### config.mk
export PLATFORM = ihp-sg13g2
export DESIGN_NAME = gpu_instruction_dispatch_flat
export DESIGN_NICKNAME = d
export VERILOG_FILES = /design/src/rtl/gpu_instruction_dispatch_if.sv /design/src/rtl/gpu_instruction_dispatch.sv /design/src/flat_wrapper.sv
export SDC_FILE = /design/constraint.sdc
export NUM_CORES = 1
export LEC_CHECK = 0
export ABC_CLOCK_PERIOD_IN_PS = 1300
export BUFFER_PORTS_ARGS = -buffer_cell sg13g2_buf_4
export CORE_ASPECT_RATIO = 0.9
export CORE_UTILIZATION = 47
export CTS_BUF_LIST = sg13g2_buf_16
export DETAILED_ROUTE_END_ITERATION = 8
export PLACE_DENSITY = 0.83
export SLEW_MARGIN = 20
export SYNTH_ARGS = -nofsm -noshare
export SYNTH_HDL_FRONTEND = slang
export SYNTH_SLANG_ARGS = --single-unit
### constraint.sdc
create_clock -name clk -period 1.3 [get_ports clk]
set_clock_uncertainty 0.15 [all_clocks]
set_input_delay 0.195 -clock clk [delete_from_list [all_inputs] [get_ports clk]]
set_output_delay 0.195 -clock clk [all_outputs]
set_load 0.005 [all_outputs]
### src/rtl/gpu_instruction_dispatch_if.sv
// Dispatch bus: FIFO head/pop, engine start/done/abort, buffer swap handshake and status.
interface gpu_instruction_dispatch_if #(
  parameter int INSTR_W = 79
);
  logic               fifo_empty_i;
  logic [INSTR_W-1:0] instr_i;
  logic               pop_o;
  logic [INSTR_W-1:0] instr_o;
  logic [2:0]         start_o;
  logic [2:0]         done_i;
  logic               abort_o;
  logic               swap_req_o;
  logic               swap_ack_i;
  logic               halt_i;
  logic               clear_err_i;
  logic               busy_o;
  logic               illegal_op_o;
  logic               timeout_err_o;
  logic [15:0]        instr_count_o;

  modport master (
    input  fifo_empty_i, instr_i, done_i, swap_ack_i, halt_i, clear_err_i,
    output pop_o, instr_o, start_o, abort_o, swap_req_o, busy_o,
           illegal_op_o, timeout_err_o, instr_count_o
  );

  modport slave (
    output fifo_empty_i, instr_i, done_i, swap_ack_i, halt_i, clear_err_i,
    input  pop_o, instr_o, start_o, abort_o, swap_req_o, busy_o,
           illegal_op_o, timeout_err_o, instr_count_o
  );
endinterface

### src/rtl/gpu_instruction_dispatch.sv
// Fetches one instruction at a time, starts exactly one draw engine (or a buffer swap)
// and waits for it to finish or time out before fetching the next.
module gpu_instruction_dispatch #(
  parameter int INSTR_W        = 79,
  parameter int TIMEOUT_CYCLES = 65536
) (
  input logic                        clk,
  input logic                        n_rst,
  gpu_instruction_dispatch_if.master bus
);
  localparam int               CNT_W    = $clog2(TIMEOUT_CYCLES) + 1;
  localparam logic [CNT_W-1:0] CNT_LAST = CNT_W'(TIMEOUT_CYCLES - 1);

  typedef enum logic [2:0] {
    S_IDLE, S_FETCH, S_DECODE, S_START, S_WAIT, S_SWAP
  } state_t;

  state_t             r_state;
  logic [INSTR_W-1:0] r_instr;
  logic [2:0]         r_sel;
  logic [2:0]         r_start;
  logic               r_pop;
  logic               r_abort;
  logic               r_swap_req;
  logic               r_busy;
  logic               r_illegal;
  logic               r_timeout;
  logic [15:0]        r_count;
  logic [CNT_W-1:0]   r_cnt;

  logic [3:0]         w_opcode;
  logic [2:0]         w_sel;
  logic               w_done;

  assign w_opcode = r_instr[3:0];
  assign w_done   = |(bus.done_i & r_sel);

  always_comb begin
    w_sel = 3'b000;
    case (w_opcode)
      4'd1:    w_sel = 3'b001;
      4'd2:    w_sel = 3'b010;
      4'd3:    w_sel = 3'b100;
      default: w_sel = 3'b000;
    endcase
  end

  always_ff @(posedge clk or negedge n_rst) begin
    if (!n_rst) begin
      r_state    <= S_IDLE;
      r_instr    <= '0;
      r_sel      <= 3'b000;
      r_start    <= 3'b000;
      r_pop      <= 1'b0;
      r_abort    <= 1'b0;
      r_swap_req <= 1'b0;
      r_busy     <= 1'b0;
      r_illegal  <= 1'b0;
      r_timeout  <= 1'b0;
      r_count    <= '0;
      r_cnt      <= '0;
    end else begin
      r_pop   <= 1'b0;
      r_start <= 3'b000;
      r_abort <= 1'b0;
      // Clear first so a set later in this edge overrides it.
      if (bus.clear_err_i) begin
        r_illegal <= 1'b0;
        r_timeout <= 1'b0;
      end
      case (r_state)
        S_IDLE: begin
          if (!bus.fifo_empty_i && !bus.halt_i) begin
            r_state <= S_FETCH;
            r_pop   <= 1'b1;
            r_busy  <= 1'b1;
          end
        end
        S_FETCH: begin
          r_instr <= bus.instr_i;
          r_state <= S_DECODE;
        end
        S_DECODE: begin
          case (w_opcode)
            4'd0: begin
              r_state <= S_IDLE;
              r_busy  <= 1'b0;
              r_count <= r_count + 16'd1;
            end
            4'd1, 4'd2, 4'd3: begin
              r_state <= S_START;
              r_sel   <= w_sel;
              r_start <= w_sel;
            end
            4'd4: begin
              r_state    <= S_SWAP;
              r_swap_req <= 1'b1;
            end
            default: begin
              r_state   <= S_IDLE;
              r_busy    <= 1'b0;
              r_illegal <= 1'b1;
            end
          endcase
        end
        S_START: begin
          r_cnt   <= '0;
          r_state <= S_WAIT;
        end
        S_WAIT: begin
          // A done arriving on the last allowed cycle beats the timeout.
          if (w_done) begin
            r_state <= S_IDLE;
            r_busy  <= 1'b0;
            r_count <= r_count + 16'd1;
          end else if (r_cnt == CNT_LAST) begin
            r_state   <= S_IDLE;
            r_busy    <= 1'b0;
            r_abort   <= 1'b1;
            r_timeout <= 1'b1;
          end else begin
            r_cnt <= r_cnt + CNT_W'(1);
          end
        end
        S_SWAP: begin
          if (bus.swap_ack_i) begin
            r_state    <= S_IDLE;
            r_busy     <= 1'b0;
            r_swap_req <= 1'b0;
            r_count    <= r_count + 16'd1;
          end
        end
        default: begin
          r_state <= S_IDLE;
          r_busy  <= 1'b0;
        end
      endcase
    end
  end

  assign bus.pop_o         = r_pop;
  assign bus.instr_o       = r_instr;
  assign bus.start_o       = r_start;
  assign bus.abort_o       = r_abort;
  assign bus.swap_req_o    = r_swap_req;
  assign bus.busy_o        = r_busy;
  assign bus.illegal_op_o  = r_illegal;
  assign bus.timeout_err_o = r_timeout;
  assign bus.instr_count_o = r_count;
endmodule

### src/flat_wrapper.sv
// flat-port wrapper written by rule: the top's interface ports become plain ports
module gpu_instruction_dispatch_flat 
#(
  parameter int INSTR_W        = 79,
  parameter int TIMEOUT_CYCLES = 65536
)
  (clk, n_rst, bus_fifo_empty_i, bus_instr_i, bus_done_i, bus_swap_ack_i, bus_halt_i, bus_clear_err_i, bus_pop_o, bus_instr_o, bus_start_o, bus_abort_o, bus_swap_req_o, bus_busy_o, bus_illegal_op_o, bus_timeout_err_o, bus_instr_count_o);
  gpu_instruction_dispatch_if #(.INSTR_W(INSTR_W)) bus_i ();
  input logic clk;
  input logic n_rst;
  input wire logic [$bits(bus_i.fifo_empty_i)-1:0] bus_fifo_empty_i;
  input wire logic [$bits(bus_i.instr_i)-1:0] bus_instr_i;
  input wire logic [$bits(bus_i.done_i)-1:0] bus_done_i;
  input wire logic [$bits(bus_i.swap_ack_i)-1:0] bus_swap_ack_i;
  input wire logic [$bits(bus_i.halt_i)-1:0] bus_halt_i;
  input wire logic [$bits(bus_i.clear_err_i)-1:0] bus_clear_err_i;
  output wire logic [$bits(bus_i.pop_o)-1:0] bus_pop_o;
  output wire logic [$bits(bus_i.instr_o)-1:0] bus_instr_o;
  output wire logic [$bits(bus_i.start_o)-1:0] bus_start_o;
  output wire logic [$bits(bus_i.abort_o)-1:0] bus_abort_o;
  output wire logic [$bits(bus_i.swap_req_o)-1:0] bus_swap_req_o;
  output wire logic [$bits(bus_i.busy_o)-1:0] bus_busy_o;
  output wire logic [$bits(bus_i.illegal_op_o)-1:0] bus_illegal_op_o;
  output wire logic [$bits(bus_i.timeout_err_o)-1:0] bus_timeout_err_o;
  output wire logic [$bits(bus_i.instr_count_o)-1:0] bus_instr_count_o;
  assign bus_i.fifo_empty_i = bus_fifo_empty_i;
  assign bus_i.instr_i = bus_instr_i;
  assign bus_i.done_i = bus_done_i;
  assign bus_i.swap_ack_i = bus_swap_ack_i;
  assign bus_i.halt_i = bus_halt_i;
  assign bus_i.clear_err_i = bus_clear_err_i;
  assign bus_pop_o = bus_i.pop_o;
  assign bus_instr_o = bus_i.instr_o;
  assign bus_start_o = bus_i.start_o;
  assign bus_abort_o = bus_i.abort_o;
  assign bus_swap_req_o = bus_i.swap_req_o;
  assign bus_busy_o = bus_i.busy_o;
  assign bus_illegal_op_o = bus_i.illegal_op_o;
  assign bus_timeout_err_o = bus_i.timeout_err_o;
  assign bus_instr_count_o = bus_i.instr_count_o;
  gpu_instruction_dispatch #(.INSTR_W(INSTR_W), .TIMEOUT_CYCLES(TIMEOUT_CYCLES)) u_core (.clk(clk), .n_rst(n_rst), .bus(bus_i));
endmodule
==> results.toml, run 1 <==
[worst_setup_path]
required_ns = 1.30
cp_max_fo = 5
crit_path_end_kind = "register"
worstSetupPathType = "register to register"
crit_arrival_ns = 1.38
startpoint_type = "register"

[synthesis]
syn_nets = 532
synth_xor_area_share_pct = 2.47
yosys.area.top_type_share_pct = 62.2
synth_common_cells = "127 x dfrbpq_1, 81 x mux2_1, 24 x nand2_1, 24 x nor2_1, 19 x inv_1"
synth-seq-cells = 127
yosys.area_share.simple_pct = 11.6
synth_compound_area_share_pct = 4.58
synth_cell_type_count = 32
yosysSeqAreaShare_pct = 62.2
ys.flop_type = "dfrbpq_1"
syn_area_mm2 = 0.0100
synthCells = 444
synth_top_cells_by_area = "dfrbpq_1 62%, mux2_1 15%, nand2_1 1.7%"
synth.most_common_cell = "dfrbpq_1"
synth_comb_area_leader = "multiplexers"
avgSynthCellArea_um2 = 22.5
synth_largest_area_cell = "dfrbpq_1"
synth_warnings = 1
muxShareOfSynthArea_pct = 14.7

[drt]
drt_pass1_iterations = 5
vias = 5266
route.detailed.drc = 0
routed_wl_um = 30200
ant_nets = 0
wl_per_cell_um = 35.1
drtIter0Drc = 340
detail_route.vias_per_cell = 6.13

[global_routing]
gr-total-overflow = 0
grt_pass1_wl_um = 44000
top_usage_layer = "Metal2"
grt_util_metal3_pct = 16.9
first_global_vias = 5478
grt_max_degree = 17
grt_antenna_before_repair = 0
grt.total_usage_pct = 12.1
globalRoutemetal4Util_pct = 1.05
use_metal2_pct = 32.3

[final_layout]
area_growth_pct = 73.7
layout-drive-gt1-share_pct = 37.6
final_cell_count_no_fill = 859
fin_nets = 945
n_fill_cell = 592
antenna_cells = 0

[die]
start_util_pct = 48.0
pin_count = 192
die-width_um = 189
core_area_mm2 = 0.0208
fp.dieH_um = 173
std_cell_rows = 36
n_tap_cell = 0
die_area_mm2 = 0.0327

[sta]
fmaxAchievable_mhz = 721
finalCritPeriodShare_pct = 107
slew_headroom_pct = 90.5
rsz0062_at_grt = "yes"
tns_ns = -1.02
tightest_slew_ns = 0.239
hold_viol_final = 0
slew_viol_final = 0
period_needed_ns = 1.39
worst_slack_ns = -0.0867
setup_viol = 21
drv_fanout = 1

[cts]
root_buffer = "buf_16"
clock_sinks = 127
insertion_delay_ns = 0.28
htree_levels = 5
cts_tree = "built"
cts_buffer_depth = 3
cts.clk_slew.worst_paths_ns = 0.02
cts-buffers-inserted = 49

[place]
io_buffers = 191
pre_cts_ws_ns = -0.101
place_inst = 700
gp_congestion = 0.615
dp.final_hpwl_um = 17800

[status]
status = "finished with violations"
violations = "max-fanout violations, negative setup slack"

[power]
leakage_nw = 451
finalPower_mw = 20.8
ir_worst_vdd_mv = 11.6
power_density_mw_per_mm2 = 1200

[flow_run]
cap_violations = 0

[min_path]
worstHoldPathType = "input port to register"
==> power breakdown <==
| group | total [mW] | switching [mW] | internal, mW |
|---|---|---|---|
| clock network | 7.30 | 1.84 | 5.46 |
| registers | 8.15 | 0.731 | 7.41 |
| logic | 5.37 | 2.07 | 3.30 |
==> metrics by stage <==
stage,hold slack (ns),cell area (um2),util (%)
floorplan,0.107,10000,-
global placement,0.120,13200,63.5
detailed placement,0.123,13200,63.5
CTS,0.000247,17100,81.9
global route,0.0192,17400,83.4
finish,0.0401,17400,83.4
==> worst paths after layout <==
kind                                              start  depth (start not counted)                           end  slack, ns
max                                   u_core.r_state[2]                          8  u_core.bus.instr_count_o[10]      -0.09
min                                      bus_swap_ack_i                          3         u_core.bus.swap_req_o       0.04
max reg2reg                           u_core.r_state[2]                          8  u_core.bus.instr_count_o[10]      -0.09
min reg2reg                u_core.bus.instr_count_o[15]                          1  u_core.bus.instr_count_o[15]       0.12
max in group asynchronous                         n_rst                          4        u_core.bus.instr_o[76]       0.19
min in group asynchronous                         n_rst                          2        u_core.bus.instr_o[51]       0.40
==> repair_timing <==
action                                  4_1_cts  5_1_grt
endpoints found under the hold margin        82        2
endpoints found under the setup margin      101       58
pin swaps                                    11       22
hold buffers                                 82        1
setup buffers                                16        8
gates resized for setup                      27       38
==> layout by cell type, fill, tap and decap left out, types with 3 or more instances in the layout <==
cell,instances
nand3_1,7
nor3_2,6
or2_1,5
a21oi_1,7
nand2b_1,8
buf_2,23
nor2_1,14
nor2b_1,5
buf_1,72
nand2_1,22
buf_16,52
o21ai_1,18
nor4_2,3
dfrbpq_2,11
inv_1,23
buf_8,8
nor3_1,9
dlygate4sd3_1,83
nor2_2,10
xnor2_1,8
nand4_1,10
a21o_1,8
buf_4,202
nand3b_1,3
and2_1,5
and3_1,4
and4_1,4
mux2_1,81
dfrbpq_1,116
xor2_1,9
a22oi_1,12
==> flip-flops by register name, summed over array words and instances (netlist names) <==
name and cells:
u_core.bus.abort_o 1, u_core.bus.busy_o 1, u_core.bus.illegal_op_o 1, u_core.bus.instr_count_o 16
u_core.bus.instr_o 79, u_core.bus.pop_o 1, u_core.bus.start_o 3, u_core.bus.swap_req_o 1
u_core.bus.timeout_err_o 1, u_core.r_cnt 17, u_core.r_sel 3, u_core.r_state 3
==> critical path: stages (launching register included) <==
cell and delay (ns):
dfrbpq_2 0.19, buf_1 0.07, or2_1 0.14, nor4_2 0.16, a22oi_1 0.10, buf_4 0.11
buf_8 0.09, nand2b_1 0.11, xnor2_1 0.13
==> cell families (layout without fill, tap and decap cells) <==
kind of cell | after synthesis | after routing
buffers and inverters | 48 | 463
flip-flops | 127 | 127
AO/OA/AOI/OAI | 45 | 45
multiplexers | 81 | 81
XOR/XNOR | 17 | 17
AND/OR/NAND/NOR | 126 | 126
==> layout make-up <==
type                    count  area, um2  area share (%)
clock buffers              49       2220            12.8
multi-input cells         269       3450            19.8
inverters                  19        103           0.595
flip-flops and latches    127       6240            35.9
repair buffers            391       5340            30.7
clock inverters             4       21.8           0.125
==> layer usage <==
metal	vias up	wire length, um
Metal2	2551	16700
Metal4	0	1810
Metal3	236	11700
Metal1	2479	-
Metal5	-	0
(Power assumes the default switching activity.)
==> inputs of run 2 (changes only) <==
- ABC_CLOCK_PERIOD_IN_PS: 1300 -> 1700
- CELL_PAD_IN_SITES_DETAIL_PLACEMENT: unset -> 0
- CELL_PAD_IN_SITES_GLOBAL_PLACEMENT: unset -> 1
- CORE_UTILIZATION: 47 -> 45
- PLACE_DENSITY: 0.83 -> 0.91
- clock period: 1.3 -> 1.7 ns (I/O delays scaled with it)
==> run 2 against run 1 <==
Effect of this change:
- sequential power fell by 24%
- clock power decreased by 25%
- final cell count is 16% lower
- global-route usage down 3.3 points
- power decreased by 28%
- core utilization decreased by 13 points
- wire length is 27% lower
- maximum frequency is 9.3% lower
- critical endpoint is now u_core.bus.instr_o[36]
- via count fell by 21%
- setup slack improved by 0.26 ns
- the flow finishes with violations (max-fanout violations)
- non-clock buffer count decreased by 131
==> results.toml, run 2 (synthesis results as in run 1) <==
[status]
status = "finished with violations"
violations = "max-fanout violations"

[sta]
rsz0062_at_grt = "no"
fmaxAchievable_mhz = 654
drv_fanout = 1
hold_viol_final = 0
tightest_slew_ns = 0.268
setup_viol = 0
tns_ns = 0
slew_viol_final = 0
worst_slack_ns = 0.170
slew_headroom_pct = 89.3
finalCritPeriodShare_pct = 90.0
period_needed_ns = 1.53

[worst_setup_path]
startpoint_type = "register"
reg2reg_from = "u_core.r_state[0]"
r2r_slack_ns = 0.17
required_ns = 1.71
startpoint = "u_core.r_state[0]"
worstSetupPathType = "register to register"
cp_max_fo = 8
crit_path_end_kind = "register"
crit_arrival_ns = 1.54
crit_path_end = "u_core.bus.instr_o[36]"
ff2ff_path_depth = 7
r2r-end = "u_core.bus.instr_o[36]"

[die]
die_area_mm2 = 0.0339
die-width_um = 192
pin_count = 192
start_util_pct = 45.7
core_area_mm2 = 0.0219
std_cell_rows = 37
n_tap_cell = 0
fp.dieH_um = 176

[global_routing]
grt_antenna_before_repair = 0
grt_max_degree = 17
gr-total-overflow = 0
first_global_vias = 4655
grt_pass1_wl_um = 33600
grt.total_usage_pct = 8.76

[cts]
clock_sinks = 127
cts_buffer_depth = 3
ctsResizeCount = 0
cts_tree = "built"
root_buffer = "buf_16"
insertion_delay_ns = 0.28
cts-buffers-inserted = 49
cts.clk_slew.worst_paths_ns = 0.02
htree_levels = 5

[drt]
route.detailed.drc = 0
wl_per_cell_um = 30.3
ant_nets = 0
drtIter0Drc = 182
vias = 4162
routed_wl_um = 22000
detail_route.vias_per_cell = 5.74
drt_pass1_iterations = 4

[place]
pre_cts_ws_ns = 0.173
io_buffers = 191
gp_congestion = 0.591
dp.final_hpwl_um = 16700
place_area_mm2 = 0.0128

[final_layout]
final_cell_mix = "192 x buf_4, 127 x dfrbpq_1, 81 x mux2_1"
layout-drive-gt1-share_pct = 35.4
fin_nets = 814
antenna_cells = 0
largest_reg_flops = 79
n_fill_cell = 865
area_growth_pct = 54.0
mostFrequentLayoutCell = "buf_4"
fin_area_mm2 = 0.0154

[power]
p_seq_share_pct = 41.4
p_sw_share_pct = 19.9
comb_power_share_pct = 21.8
power.net_switching_mw = 2.97
p_clk_share_pct = 36.8
p_int_mw = 12.0
ir_worst_vdd_mv = 21.4
power_density_mw_per_mm2 = 969
leakage_nw = 586

[min_path]
worstHoldPathType = "input port to register"

[flow_run]
cap_violations = 0
==> run 2: cell count changes in the layout (fill, tap and decap cells not counted), moves of 3 or more <==
cell and delta:
buf_2 -15, nor3_2 -5, nor2_2 -10, buf_4 -10, dfrbpq_1 +11, dlygate4sd3_1 -62
nor2_1 +10, inv_1 -3, nor3_1 +5, buf_1 -35, buf_8 -6, dfrbpq_2 -11
buf_16 -3
==> run 2: final cells by class <==
type | instances | area (um2) | share of cell area [%]
Sequential cell | 127 | 6220 | 40.4
Timing Repair Buffer | 260 | 3520 | 22.8
Multi-Input combinational cell | 269 | 3340 | 21.7
Clock buffer | 49 | 2220 | 14.4
Inverter | 19 | 103 | 0.671
Clock inverter | 1 | 5.44 | 0.0353
==> run 2: critical path, cell delays in order (launching register included) <==
cell	delay (ns)
dfrbpq_1	0.24
nand2b_1	0.12
nor2_1	0.18
buf_8	0.14
buf_2	0.09
buf_1	0.21
buf_1	0.14
mux2_1	0.15
==> run 2: layer usage <==
layer   track usage [%]  up-vias  wire length, um  part of all wire [%]
Metal1                -     2208                -                     -
Metal2             22.5     1908            12500                    57
Metal3             13.4       46             9170                    42
Metal4            0.131        0              280                   1.3
Metal5                0        -                0                     0
==> run 2: power by group through the flow <==
stage	clock network, mW	logic, mW	registers (mW)
after floorplan	0	1.55	6.04
after global placement	0	3.18	6.17
after detailed placement	0	3.24	6.20
after CTS	5.54	3.28	6.20
after global routing	5.70	3.50	6.31
final	5.50	3.25	6.18
==> run 2: how the worst min path moves through the flow <==
stage                     startpoint                      to  slack (ns)  cells after the start
CTS                  bus_instr_i[36]  u_core.bus.instr_o[36]     0.00006                      2
global route         bus_instr_i[64]  u_core.bus.instr_o[64]      0.0002                      2
detailed placement   u_core.r_sel[0]         u_core.r_sel[0]        0.13                      2
global placement     u_core.r_sel[0]         u_core.r_sel[0]        0.13                      2
finish                bus_instr_i[6]   u_core.bus.instr_o[6]        0.02                      2
floorplan           u_core.r_cnt[16]        u_core.r_cnt[16]        0.11                      2
==> run 2: metrics by stage <==
stage / total power, mW / hold WS [ns] / std cells / util (%)
detailed placement: 9.44 / 0.131 / 654 / 58.7
global placement: 9.35 / 0.131 / 653 / 58.6
floorplan: 7.59 / 0.107 / 444 / -
finish: 14.9 / 0.0173 / 725 / 70.4
global route: 15.5 / 0.000153 / 725 / 70.4
CTS: 15.0 / 0.0000552 / 718 / 69.9
==> run 2: repair_timing <==
action                                 4_1_cts  5_1_grt
hold buffers                                14        7
endpoints found under the hold margin       14        7
setup buffers                                0        0
